### config.mk
export PLATFORM = ihp-sg13g2
export DESIGN_NAME = alu
export DESIGN_NICKNAME = d
export VERILOG_FILES = /design/src/rtl/pkg_cpu.sv /design/src/rtl/alu_shifter.sv /design/src/rtl/alu.sv
export SDC_FILE = /design/constraint.sdc
export NUM_CORES = 1
export LEC_CHECK = 0
export BUFFER_PORTS_ARGS = -buffer_cell sg13g2_buf_2
export CAP_MARGIN = 20
export CORE_MARGIN = 24
export CORE_UTILIZATION = 59
export DETAILED_ROUTE_END_ITERATION = 7
export PLACE_DENSITY = 0.81
export RECOVER_POWER = 100
export SETUP_SLACK_MARGIN = 0.02
export SLEW_MARGIN = 20
export SYNTH_ARGS = -nofsm -noshare
export SYNTH_HDL_FRONTEND = slang
export SYNTH_SLANG_ARGS = --single-unit
### constraint.sdc
create_clock -name clk -period 3.2 [get_ports clk]
set_input_delay 0.64 -clock clk [delete_from_list [all_inputs] [get_ports clk]]
set_output_delay 0.64 -clock clk [all_outputs]
set_load 0.02 [all_outputs]
### src/rtl/pkg_cpu.sv
// pkg_cpu: shared ALU opcode, shifter kind, flag positions and ALU I/O structs
package pkg_cpu;
    typedef enum logic [3:0] {
        ALU_ADD, ALU_ADC, ALU_SUB, ALU_SBC,
        ALU_AND, ALU_ORR, ALU_XOR, ALU_NOT,
        ALU_LSL, ALU_LSR, ALU_ASR, ALU_ROL,
        ALU_ROR, ALU_CPY, ALU_SEXTB, ALU_SEXTH
    } AluOper;
    // Shift kinds line up with the low three opcode bits of LSL..ROR
    typedef enum logic [2:0] {SH_LSL, SH_LSR, SH_ASR, SH_ROL, SH_ROR} ShiftKind;
    localparam int FlagZ = 0;
    localparam int FlagC = 1;
    localparam int FlagV = 2;
    localparam int FlagN = 3;
    typedef struct packed {
        logic [31:0] a;
        logic [31:0] b;
        AluOper      oper;
        logic [3:0]  flags;
    } StrcInAlu;
    typedef struct packed {
        logic [31:0] result;
        logic [3:0]  flags;
    } StrcOutAlu;
endpackage

### src/rtl/alu_shifter.sv
// alu_shifter: combinational LSL/LSR/ASR, plus ROL/ROR when CPU_ALU_ROTATE_EN is defined
module alu_shifter
    import pkg_cpu::*;
(
    input  logic [31:0] value,
    input  logic [4:0]  amount,
    input  ShiftKind    kind,
    input  logic        carry_in,
    output logic [31:0] result,
    output logic        carry_out
);
    logic [32:0] lsl, lsr, asr;
    // Extra bit catches the last bit shifted out
    assign lsl = {1'b0, value} << amount;
    assign lsr = {value, 1'b0} >> amount;
    assign asr = $signed({value, 1'b0}) >>> amount;
`ifdef CPU_ALU_ROTATE_EN
    logic [31:0] rol, ror;
    assign rol = (value << amount) | (value >> (6'd32 - {1'b0, amount}));
    assign ror = (value >> amount) | (value << (6'd32 - {1'b0, amount}));
`endif
    always_comb begin
        result = value;
        carry_out = carry_in;
        if (amount != 5'd0) begin
            case (kind)
                SH_LSL: {carry_out, result} = lsl;
                SH_LSR: {result, carry_out} = lsr;
                SH_ASR: {result, carry_out} = asr;
`ifdef CPU_ALU_ROTATE_EN
                SH_ROL: {result, carry_out} = {rol, rol[0]};
                SH_ROR: {result, carry_out} = {ror, ror[31]};
`endif
                default: ;
            endcase
        end
    end
endmodule

### src/rtl/alu.sv
// alu: registered single-cycle 32-bit ALU; CPU_ALU_ROTATE_EN enables ROL/ROR (else they copy a)
module alu
    import pkg_cpu::*;
(
    input  logic        clk,
    input  logic        rst,
    input  logic        in_valid,
    input  logic [31:0] a,
    input  logic [31:0] b,
    input  logic [3:0]  oper,
    input  logic [3:0]  flags_in,
    output logic        out_valid,
    output logic [31:0] result,
    output logic [3:0]  flags_out
);
    StrcInAlu    in_s;
    StrcOutAlu   nxt, out_q;
    logic [31:0] eff_b, sh_res;
    logic [32:0] sum;
    logic        add_cin, sh_c, c, v, unused_flags;
    assign in_s = '{a: a, b: b, oper: AluOper'(oper), flags: flags_in};
    assign unused_flags = ^{in_s.flags[FlagZ], in_s.flags[FlagN]};
    assign eff_b = in_s.oper inside {ALU_SUB, ALU_SBC} ? ~in_s.b : in_s.b;
    assign add_cin = in_s.oper == ALU_ADD ? 1'b0 : in_s.oper == ALU_SUB ? 1'b1 : in_s.flags[FlagC];
    assign sum = {1'b0, in_s.a} + {1'b0, eff_b} + {32'd0, add_cin};
    alu_shifter u_shifter (
        .value     (in_s.a),
        .amount    (in_s.b[4:0]),
        .kind      (ShiftKind'(oper[2:0])),
        .carry_in  (in_s.flags[FlagC]),
        .result    (sh_res),
        .carry_out (sh_c)
    );
    always_comb begin
        nxt.result = in_s.a;
        c = in_s.flags[FlagC];
        v = in_s.flags[FlagV];
        case (in_s.oper)
            ALU_ADD, ALU_ADC, ALU_SUB, ALU_SBC: begin
                nxt.result = sum[31:0];
                c = sum[32];
                v = (in_s.a[31] == eff_b[31]) && (sum[31] != in_s.a[31]);
            end
            ALU_AND:   nxt.result = in_s.a & in_s.b;
            ALU_ORR:   nxt.result = in_s.a | in_s.b;
            ALU_XOR:   nxt.result = in_s.a ^ in_s.b;
            ALU_NOT:   nxt.result = ~in_s.a;
`ifdef CPU_ALU_ROTATE_EN
            ALU_LSL, ALU_LSR, ALU_ASR, ALU_ROL, ALU_ROR: {nxt.result, c} = {sh_res, sh_c};
`else
            ALU_LSL, ALU_LSR, ALU_ASR: {nxt.result, c} = {sh_res, sh_c};
`endif
            ALU_CPY:   nxt.result = in_s.b;
            ALU_SEXTB: nxt.result = {{24{in_s.a[7]}}, in_s.a[7:0]};
            ALU_SEXTH: nxt.result = {{16{in_s.a[15]}}, in_s.a[15:0]};
            default: ;
        endcase
        nxt.flags[FlagZ] = nxt.result == 32'd0;
        nxt.flags[FlagC] = c;
        nxt.flags[FlagV] = v;
        nxt.flags[FlagN] = nxt.result[31];
    end
    always_ff @(posedge clk) begin
        if (rst) begin
            out_valid <= 1'b0;
            out_q <= '0;
        end else begin
            out_valid <= in_valid;
            if (in_valid) out_q <= nxt;
        end
    end
    assign result = out_q.result;
    assign flags_out = out_q.flags;
endmodule

[After elaboration in Yosys (flattened, before gate mapping)]
Index checks and enable logic that the tools add are counted.
Storage, ports and cells
  word-level logic and storage cells: 48
  output and inout bits: 37
  bits in latches: 0
  input bits: 75
  memory bits (read-only): 0
  memories kept: 0
  RAM bits: 0
  register bits after elaboration: 37
Cells by class
  bitwise logic cells: 5
  reduce and logical (&&, ||, !) cells: 8
  shift operators: 3
  mux-type cells: 10
  order comparisons: 0
  equality and inequality tests: 17
  divide/modulo/power cells: 0
  $add $sub $neg: 2
  $mul: 0
Operators by type and width (count)
  32-bit one-hot mux with 9 select lines: 1
  32-bit one-hot mux with 3 select lines: 1
  32-bit two-way mux: 2
  32-bit NOT: 2
  32-bit by 32-bit adder with 33-bit output: 1
  33-bit by 1-bit adder with 33-bit output: 1
  32-bit by 5-bit left shift with 33-bit output: 1
  33-bit by 5-bit >> shifter with 33-bit output: 1
  33-bit by 5-bit >>> shifter with 33-bit output: 1
  32-bit AND: 1
  32-bit logical NOT: 1
  32-bit bitwise OR: 1
  32-bit XOR: 1
  4-bit equality test, second input constant: 6
  4-bit by 3-bit equality test with 1-bit output, second input constant: 4
  4-bit by 2-bit equality test with 1-bit output, second input constant: 2
  5-bit nonzero test: 1
  4-bit by 1-bit equality test with 1-bit output, second input constant: 1
  4-bit logical NOT: 1
  1-bit two-way mux: 4
  4-bit OR reduction: 1
  3-bit by 1-bit equality test with 1-bit output, second input constant: 1
  3-bit by 2-bit equality test with 1-bit output, second input constant: 1
  3-bit logical NOT: 1
  other kinds (7): 7

[Longest topological paths before layout]
Gate-level depths: netlist of the first run.
  depth after elaboration: 8
  mapped depth: 21
  gate-level depth less buffers: 14

[By module]
From an unflattened synthesis of the first run, not the netlist that was laid out.
Unflattened totals
  cells, all modules: 1890
  area, all modules: 22016.6 um2
Modules (own cells, without submodules)
  alu: area an instance 14448.4 um2, times used 1, cells an instance 1368, seq. area each 1763.6 um2
  alu_shifter: area an instance 7568.3 um2, times used 1, cells an instance 522, seq. area each 0.0 um2

[Worst setup path after synthesis of the first run]
OpenSTA, ideal clock, no wires.
  path kind: input to register
  start point: input port oper[2]
  end point: register out_q (netlist bit flags_out[0])
  slack: 0.165 ns
  data required time: 3.083 ns
  path buffers: 6
  cell stages on the path: 20
  setup time: 0.117 ns
  arrival time: 2.917 ns
  cells stage by stage: buf_4 > or2_1 > buf_4 > buf_16 > o21ai_1 > nand4_1 > nand3b_1 > buf_4 > and4_1 > buf_4 > a221oi_1 > buf_4 > mux2_1 > a221oi_1 > and2_1 > and4_1 > nand4_1 > nor4_2 > and4_1 > a21o_1
On the way
  word-level cells in the longest chain between the ends: 7
  elaborated cells between the ends (all ways): 29
  those cells by class: add/sub: 2; eq/ne: 15; mux: 6; reduce/logical: 6
RTL lines
  start: declaration: RTL line alu.sv:10  | input logic [3:0] oper,
  4-bit by 2-bit equality test with 1-bit output, on equally long branches: RTL line alu.sv:23, alu.sv:24, alu.sv:38
  2-bit nonzero test: RTL line alu.sv:23  | assign eff_b = in_s.oper inside {ALU_SUB, ALU_SBC} ? ~in_s.b : in_s.b;
  32-bit two-way mux: RTL line alu.sv:23
  32-bit by 32-bit adder with 33-bit output: RTL line alu.sv:25  | assign sum = {1'b0, in_s.a} + {1'b0, eff_b} + {32'd0, add_cin};
  33-bit by 1-bit adder with 33-bit output: RTL line alu.sv:25
  32-bit one-hot mux with 9 select lines (*): RTL line alu.sv:38  | case (in_s.oper)
  32-bit logical NOT (*): RTL line alu.sv:58  | nxt.flags[FlagZ] = nxt.result == 32'd0;
  end signal: assignment: RTL line alu.sv:69  | if (in_valid) out_q <= nxt;
  end: declaration: RTL line alu.sv:17  | StrcOutAlu nxt, out_q;
Every way passes the cells marked *; elsewhere a longest branch is shown, timed or not.
A chain may end at the register's enable or synchronous reset.

[Worst setup path in the final report of the first run]
  start point: input port oper[3]
  end point: register out_q (netlist bit flags_out[0])
Same word-level chain as after synthesis.

==> results of run 1 <==
==> power groups by stage <==
stage / sequential [mW] / combinational, mW / clock (mW)
after global placement: 0.669 / 1.50 / 0
after CTS: 0.666 / 1.57 / 0.332
final: 0.665 / 1.64 / 0.329
after floorplan: 0.688 / 0.983 / 0
after detailed placement: 0.670 / 1.56 / 0
after global routing: 0.667 / 1.74 / 0.352
==> area by class of cell <==
cell class	instances	area share (%)
Clock inverter	4	0.0825
Tie cell	36	0.990
Inverter	56	1.16
Timing Repair Buffer	756	24.1
Sequential cell	36	6.68
Clock buffer	9	0.804
Multi-Input combinational cell	1598	66.2
==> critical path, stage by stage <==
cell and delay [ns]:
buf_16 0.06, buf_2 0.08, nor2_2 0.12, buf_8 0.12, a21oi_1 0.10, nor2_1 0.16
and3_1 0.19, and4_2 0.24, a221oi_1 0.12, buf_8 0.12, buf_8 0.07, o21ai_1 0.15
buf_8 0.12, a22oi_1 0.07, xnor2_1 0.18, a221oi_1 0.23, nand4_1 0.18, nor4_2 0.15
and4_1 0.16, a21o_1 0.11
==> metal layers <==
metal / share of wire (%) / global-route usage, %
Metal2: 40 / 37.0
Metal3: 44 / 24.3
Metal4: 14 / 1.94
Metal5: 1.4 / 0.501
==> sequential cells by signal, summed over array words and instances, names as in the netlist <==
name and flops:
result 32, flags_out 3, out_valid 1
==> stage by stage <==
| step | hold WS (ns) | TNS (ns) |
|---|---|---|
| after floorplan | 0.343 | 0 |
| after global placement | 0.294 | -0.231 |
| after detailed placement | 0.297 | -0.591 |
| after CTS | 0.306 | 0 |
| after global routing | 0.317 | -0.162 |
| final | 0.301 | -0.129 |
==> worst paths after layout <==
kind | cells past startpoint | end | startpoint
worst max-delay path | 20 | flags_out[0] | oper[3]
worst min-delay path | 2 | result[29] | result[29]
worst max register to register | 3 | result[2] | result[2]
worst min register to register | 2 | result[29] | result[29]
==> timing repair <==
item,4_1_cts,5_1_grt
setup buffers,9,4
endpoints found under the hold margin,0,0
pin swaps,7,26
setup endpoints to repair,1,11
gates resized for setup,6,25
==> layout by cell type, fill, tap and decap left out, types with 2 or more instances in the layout <==
| master | count |
|---|---|
| mux4_1 | 32 |
| mux2_1 | 114 |
| a21o_1 | 41 |
| nor3_1 | 55 |
| nand2_1 | 149 |
| nor2_2 | 3 |
| and4_1 | 11 |
| nor4_2 | 5 |
| dfrbpq_1 | 36 |
| a21oi_1 | 194 |
| buf_16 | 2 |
| inv_1 | 59 |
| xnor2_1 | 91 |
| buf_4 | 18 |
| buf_2 | 133 |
| o21ai_1 | 239 |
| nor2b_1 | 25 |
| buf_1 | 577 |
| a221oi_1 | 57 |
| or2_1 | 25 |
| nand2b_1 | 55 |
| buf_8 | 35 |
| xor2_1 | 22 |
| and2_1 | 52 |
| a22oi_1 | 72 |
| a21oi_2 | 7 |
| and3_1 | 11 |
| nor2_1 | 195 |
| nand3b_1 | 12 |
| or3_1 | 13 |
| or4_1 | 4 |
| nor3_2 | 3 |
| nor4_1 | 18 |
| tiehi | 36 |
| nand4_1 | 21 |
| nand3_1 | 68 |
==> kinds of logic after synthesis <==
family / count (synthesis)
simple gates: 729
xor+xnor: 113
flops: 36
mux: 146
buf+inv: 338
other cells: 1
compound gates: 610
==> metrics.txt, run 1 <==
num rows 50; Synth Flop Type dfrbpq_1; clock tree buffer depth 2; pwr dens 99.7 nW/um^2; nets 2568; worst slew pin tran 0.597 ns; Sw Pwr 1.08 mW; multi-input logic area 17500 um^2; pre-CTS WS -0.217 ns; Slew HR 76.2%; RSZ-0062 raised after global routing true; global route overflow 0; Metal4 wire len 10100 um; top cell type's share of synthesized area 9.88%; global-route wire length before repair 107000 um; max cap viols 0; post-synthesis xor/xnor area fraction 7.48%; die height 241 um; Worst Path Required 3.25 ns; placed insts 2469; Core Util, Final 72.5%; most frequent cell after synthesis o21ai_1; slack of the worst reg-to-reg path 2.68 ns; post-synth top area cell o21ai_1; Syn Area/Cell 11.1 um^2; final std cells w/o fill 2495; CORE AREA 36400 um^2; IO Pins 112; Final setup viols 1; Power, Total 2.63 mW; DP HPWL 60800 um; filler cell count 1809; fmax 300 MHz; Initial DRT Pass Iterations 5; Worst-path clk slew 0.03 ns; Switching Share 40.9%; DRT iter0 DRCs 2177; multiplexer area fraction after synthesis 15.0%; Wirelength per Cell 28.5 um; Hold Vio Cnt, Final 0; Unique masters post-synth 38; Mapped Cells 1973; WL final 71100 um; WL Metal2 28800 um; Pins Over Slew Limit 0; synth cell count leaders 239 x o21ai_1, 209 x buf_1, 199 x a21oi_1, 196 x nor2_1, 149 x nand2_1; later-pin clock latency in the skew report 0.17 ns; Routed Antenna Nets 0; Crit. End Element flip-flop; Placement Cell Area 25900 um^2; synth-to-layout area growth 20.3%; sequential share of power 25.2%; number of global-route vias before repair 15737; failing checks negative setup slack; Detail Route Metal3 WL 31200 um; max-fanout violation count 0; CP startpoint kind input port; largest family of logic cells by synthesized area simple AND/OR/NAND/NOR gates; Synth Register Bits 36; Seq. cell area 1760 um^2; Int Power 1.56 mW; hold_buf cts 0; Clock H-tree levels 3; largest net degree at the start of global routing 9; Clock power frac 12.5%; Tcrit/Tclk final 104%; final instance area 26400 um^2; leakage 791 nW; Tmin final 3.33 ns; setup slack after layout -0.129 ns; Area contributors post-synth o21ai_1 9.9%, mux2_1 9.4%, a21oi_1 8.2%, dfrbpq_1 8.0%, buf_1 6.9%; initial antenna violation count 0; die area 58000 um^2; All-Layer GR Usage 15.6%; average vias per placed instance 6.98; critical path arrival 3.38 ns; Crit Path Max Fanout 7; simple-gate share of the synthesized area 28.8%; combinational cell fraction of total power 62.2%; Yosys warning count 1; post-synthesis compound-gate area fraction 28.0%; run status complete, but fails checks; post-synthesis sequential area ratio 8.04%; Antenna diodes 0; clk_skew 0 ns; die width 241 um; Num CTS Buffers 9; gpl congestion 0.667; TritonCTS clock tree built; TritonCTS sink count 36; initial core utilization 60.3%; crit path kind in2reg; Tap Count 0; port bufs 109; peak supply drop 0.00370 V; DRC errors left 0; share of cells above drive strength 1 8.46%; total number of vias 17411; Cell Area, Synth 21900 um^2; HP Class reg2reg; clk root buf buf_8
Power figures use the tool's default switching activity.
==> inputs of run 2 (changes only) <==
Settings changed: CTS_BUF_LIST set to sg13g2_buf_16.
==> run 2 against run 1 <==
Net effect: first-iteration DRC count down 7.5%; total power up 8.7%; clock power up 70%; global-route usage about the same; clock skew unchanged; non-clock buffer count unchanged; hold slack worse by 0.0029 ns; core utilization up 0.55 points; sequential power about the same; count of clock-buffer cells in the layout unchanged; the flow still finishes with violations (negative setup slack); cell count unchanged.
==> metrics.txt, run 2 (synthesis gave the netlist of run 1 again) <==
worst slew pin tran 0.599 ns; Crit. End Element flip-flop; Final setup viols 1; Min-Delay Startpoint result[29]; Critical-path top delay cell and4_2; Wirelength per Cell 28.6 um; Seq. cell area 1760 um^2; All-Layer GR Usage 15.6%; max cap viols 0; most used cell, CP buf_8; largest net degree at the start of global routing 9; WL final 71300 um; die area 58000 um^2; share of cells above drive strength 1 8.46%; pre-CTS WS -0.217 ns; Power, Total 2.86 mW; CP startpoint kind input port; DP HPWL 60800 um; Initial DRT Pass Iterations 5; WHS Path Cells 2; port bufs 109; filler cell count 1798; TritonCTS clock tree built; worst reg2reg path depth 3; max reg flops 32; commonest non-fill, non-tap cells in the layout 577 x buf_1, 239 x o21ai_1, 195 x nor2_1, 194 x a21oi_1, 149 x nand2_1; num rows 50; global-route wire length before repair 107000 um; average vias per placed instance 7.01; die height 241 um; Worst Path Required 3.24 ns; Crit Path Max Fanout 7; Routed Antenna Nets 0; global route overflow 0; clk_skew 0 ns; Tcrit/Tclk final 103%; slack of the worst reg-to-reg path 2.68 ns; initial antenna violation count 0; critical path arrival 3.35 ns; CORE AREA 36400 um^2; pwr dens 108 nW/um^2; multi-input logic area 17500 um^2; Worst-path clk slew 0.02 ns; Slew HR 76.1%; Max stage delay on crit path 0.23 ns; max-fanout violation count 0; Num CTS Buffers 9; RSZ-0062 raised after global routing true; DRC errors left 0; die width 241 um; synth-to-layout area growth 21.2%; commonest non-fill, non-tap cell in the layout buf_1; clock tree buffer depth 2; HP Class reg2reg; later-pin clock latency in the skew report 0.16 ns; number of global-route vias before repair 15706; TritonCTS sink count 36; hold_buf cts 0; crit path kind in2reg; Tap Count 0; fmax 303 MHz; leakage 783 nW; Hold Path Sink result[29]; clk root buf buf_16; total number of vias 17497; worst r2r src result[8]; peak supply drop 0.00414 V; DRT iter0 DRCs 2013; Pins Over Slew Limit 0; gpl congestion 0.667; Antenna diodes 0; Clock H-tree levels 3; run status complete, but fails checks; IO Pins 112; setup slack after layout -0.104 ns; r2r endpoint result[8]; failing checks negative setup slack; initial core utilization 60.3%; Hold Vio Cnt, Final 0; Tmin final 3.30 ns; CP cell instances buf_16 -> buf_2 -> nor2_2 -> buf_8 -> a21oi_1 -> nor2_1 -> and3_1 -> and4_2 -> a221oi_1 -> buf_8 -> buf_8 -> o21ai_1 -> buf_8 -> a22oi_1 -> xnor2_1 -> a221oi_1 -> nand4_1 -> nor4_2 -> and4_1 -> a21o_1; nets 2568
==> run 2: what timing repair did <==
action | in CTS | in global routing
setup buffers | 9 | 4
pin swaps | 7 | 27
cloned | 0 | 0
endpoints found under the setup margin | 1 | 11
resized for setup | 6 | 26
==> run 2: critical path, delay by kind of cell <==
kind                      cells  cell delay [ns]
xor gates and xnor gates      1             0.17
AOI/OAI and AO/OA             6             0.78
buffers and inverters         6             0.57
and+or+nand+nor               7             1.16
==> run 2: cell type report <==
class / instances / share of cell area [%]
multi-input combinational: 1598 / 65.7
timing repair buffer: 756 / 23.9
sequential: 36 / 6.63
clock buffer: 9 / 1.54
inverter: 56 / 1.15
tie: 36 / 0.982
clock inverter: 4 / 0.0819
==> run 2: how the worst max path moves through the flow <==
stage	from	endpoint	slack, ns	cells after the start
2_1_floorplan	oper[2]	flags_out[0]	0.17	20
3_3_place_gp	oper[2]	flags_out[0]	-0.15	19
6_report	oper[3]	flags_out[0]	-0.10	20
5_1_grt	oper[3]	flags_out[0]	-0.17	21
4_1_cts	oper[2]	flags_out[0]	0.02	19
3_5_place_dp	oper[2]	flags_out[0]	-0.22	17
==> run 2: per-layer routing <==
metal	vias up	routed length, um	part of all wire (%)	global-route usage, %
Metal1	8010	-	-	-
Metal5	-	1230	1.7	0.501
Metal3	1608	31100	44	24.3
Metal4	126	10000	14	1.96
Metal2	7753	29000	41	36.9
==> run 2: power breakdown <==
group | total, mW | internal, mW | switching [mW]
clock | 0.558 | 0.411 | 0.146
combinational | 1.64 | 0.693 | 0.946
sequential | 0.665 | 0.654 | 0.0113
total | 2.86 | 1.76 | 1.10
==> run 2: per-stage QoR <==
stage / TNS (ns) / area (um^2) / cells / hold slack (ns) / util (%)
3_5_place_dp: -0.591 / 25900 / 2469 / 0.297 / 71.2
3_3_place_gp: -0.231 / 25900 / 2469 / 0.294 / 71.2
6_report: -0.104 / 26600 / 2495 / 0.298 / 73.1
5_1_grt: -0.175 / 26600 / 2495 / 0.315 / 73.1
2_1_floorplan: 0 / 22200 / 2008 / 0.343 / -
4_1_cts: 0 / 26400 / 2491 / 0.304 / 72.6
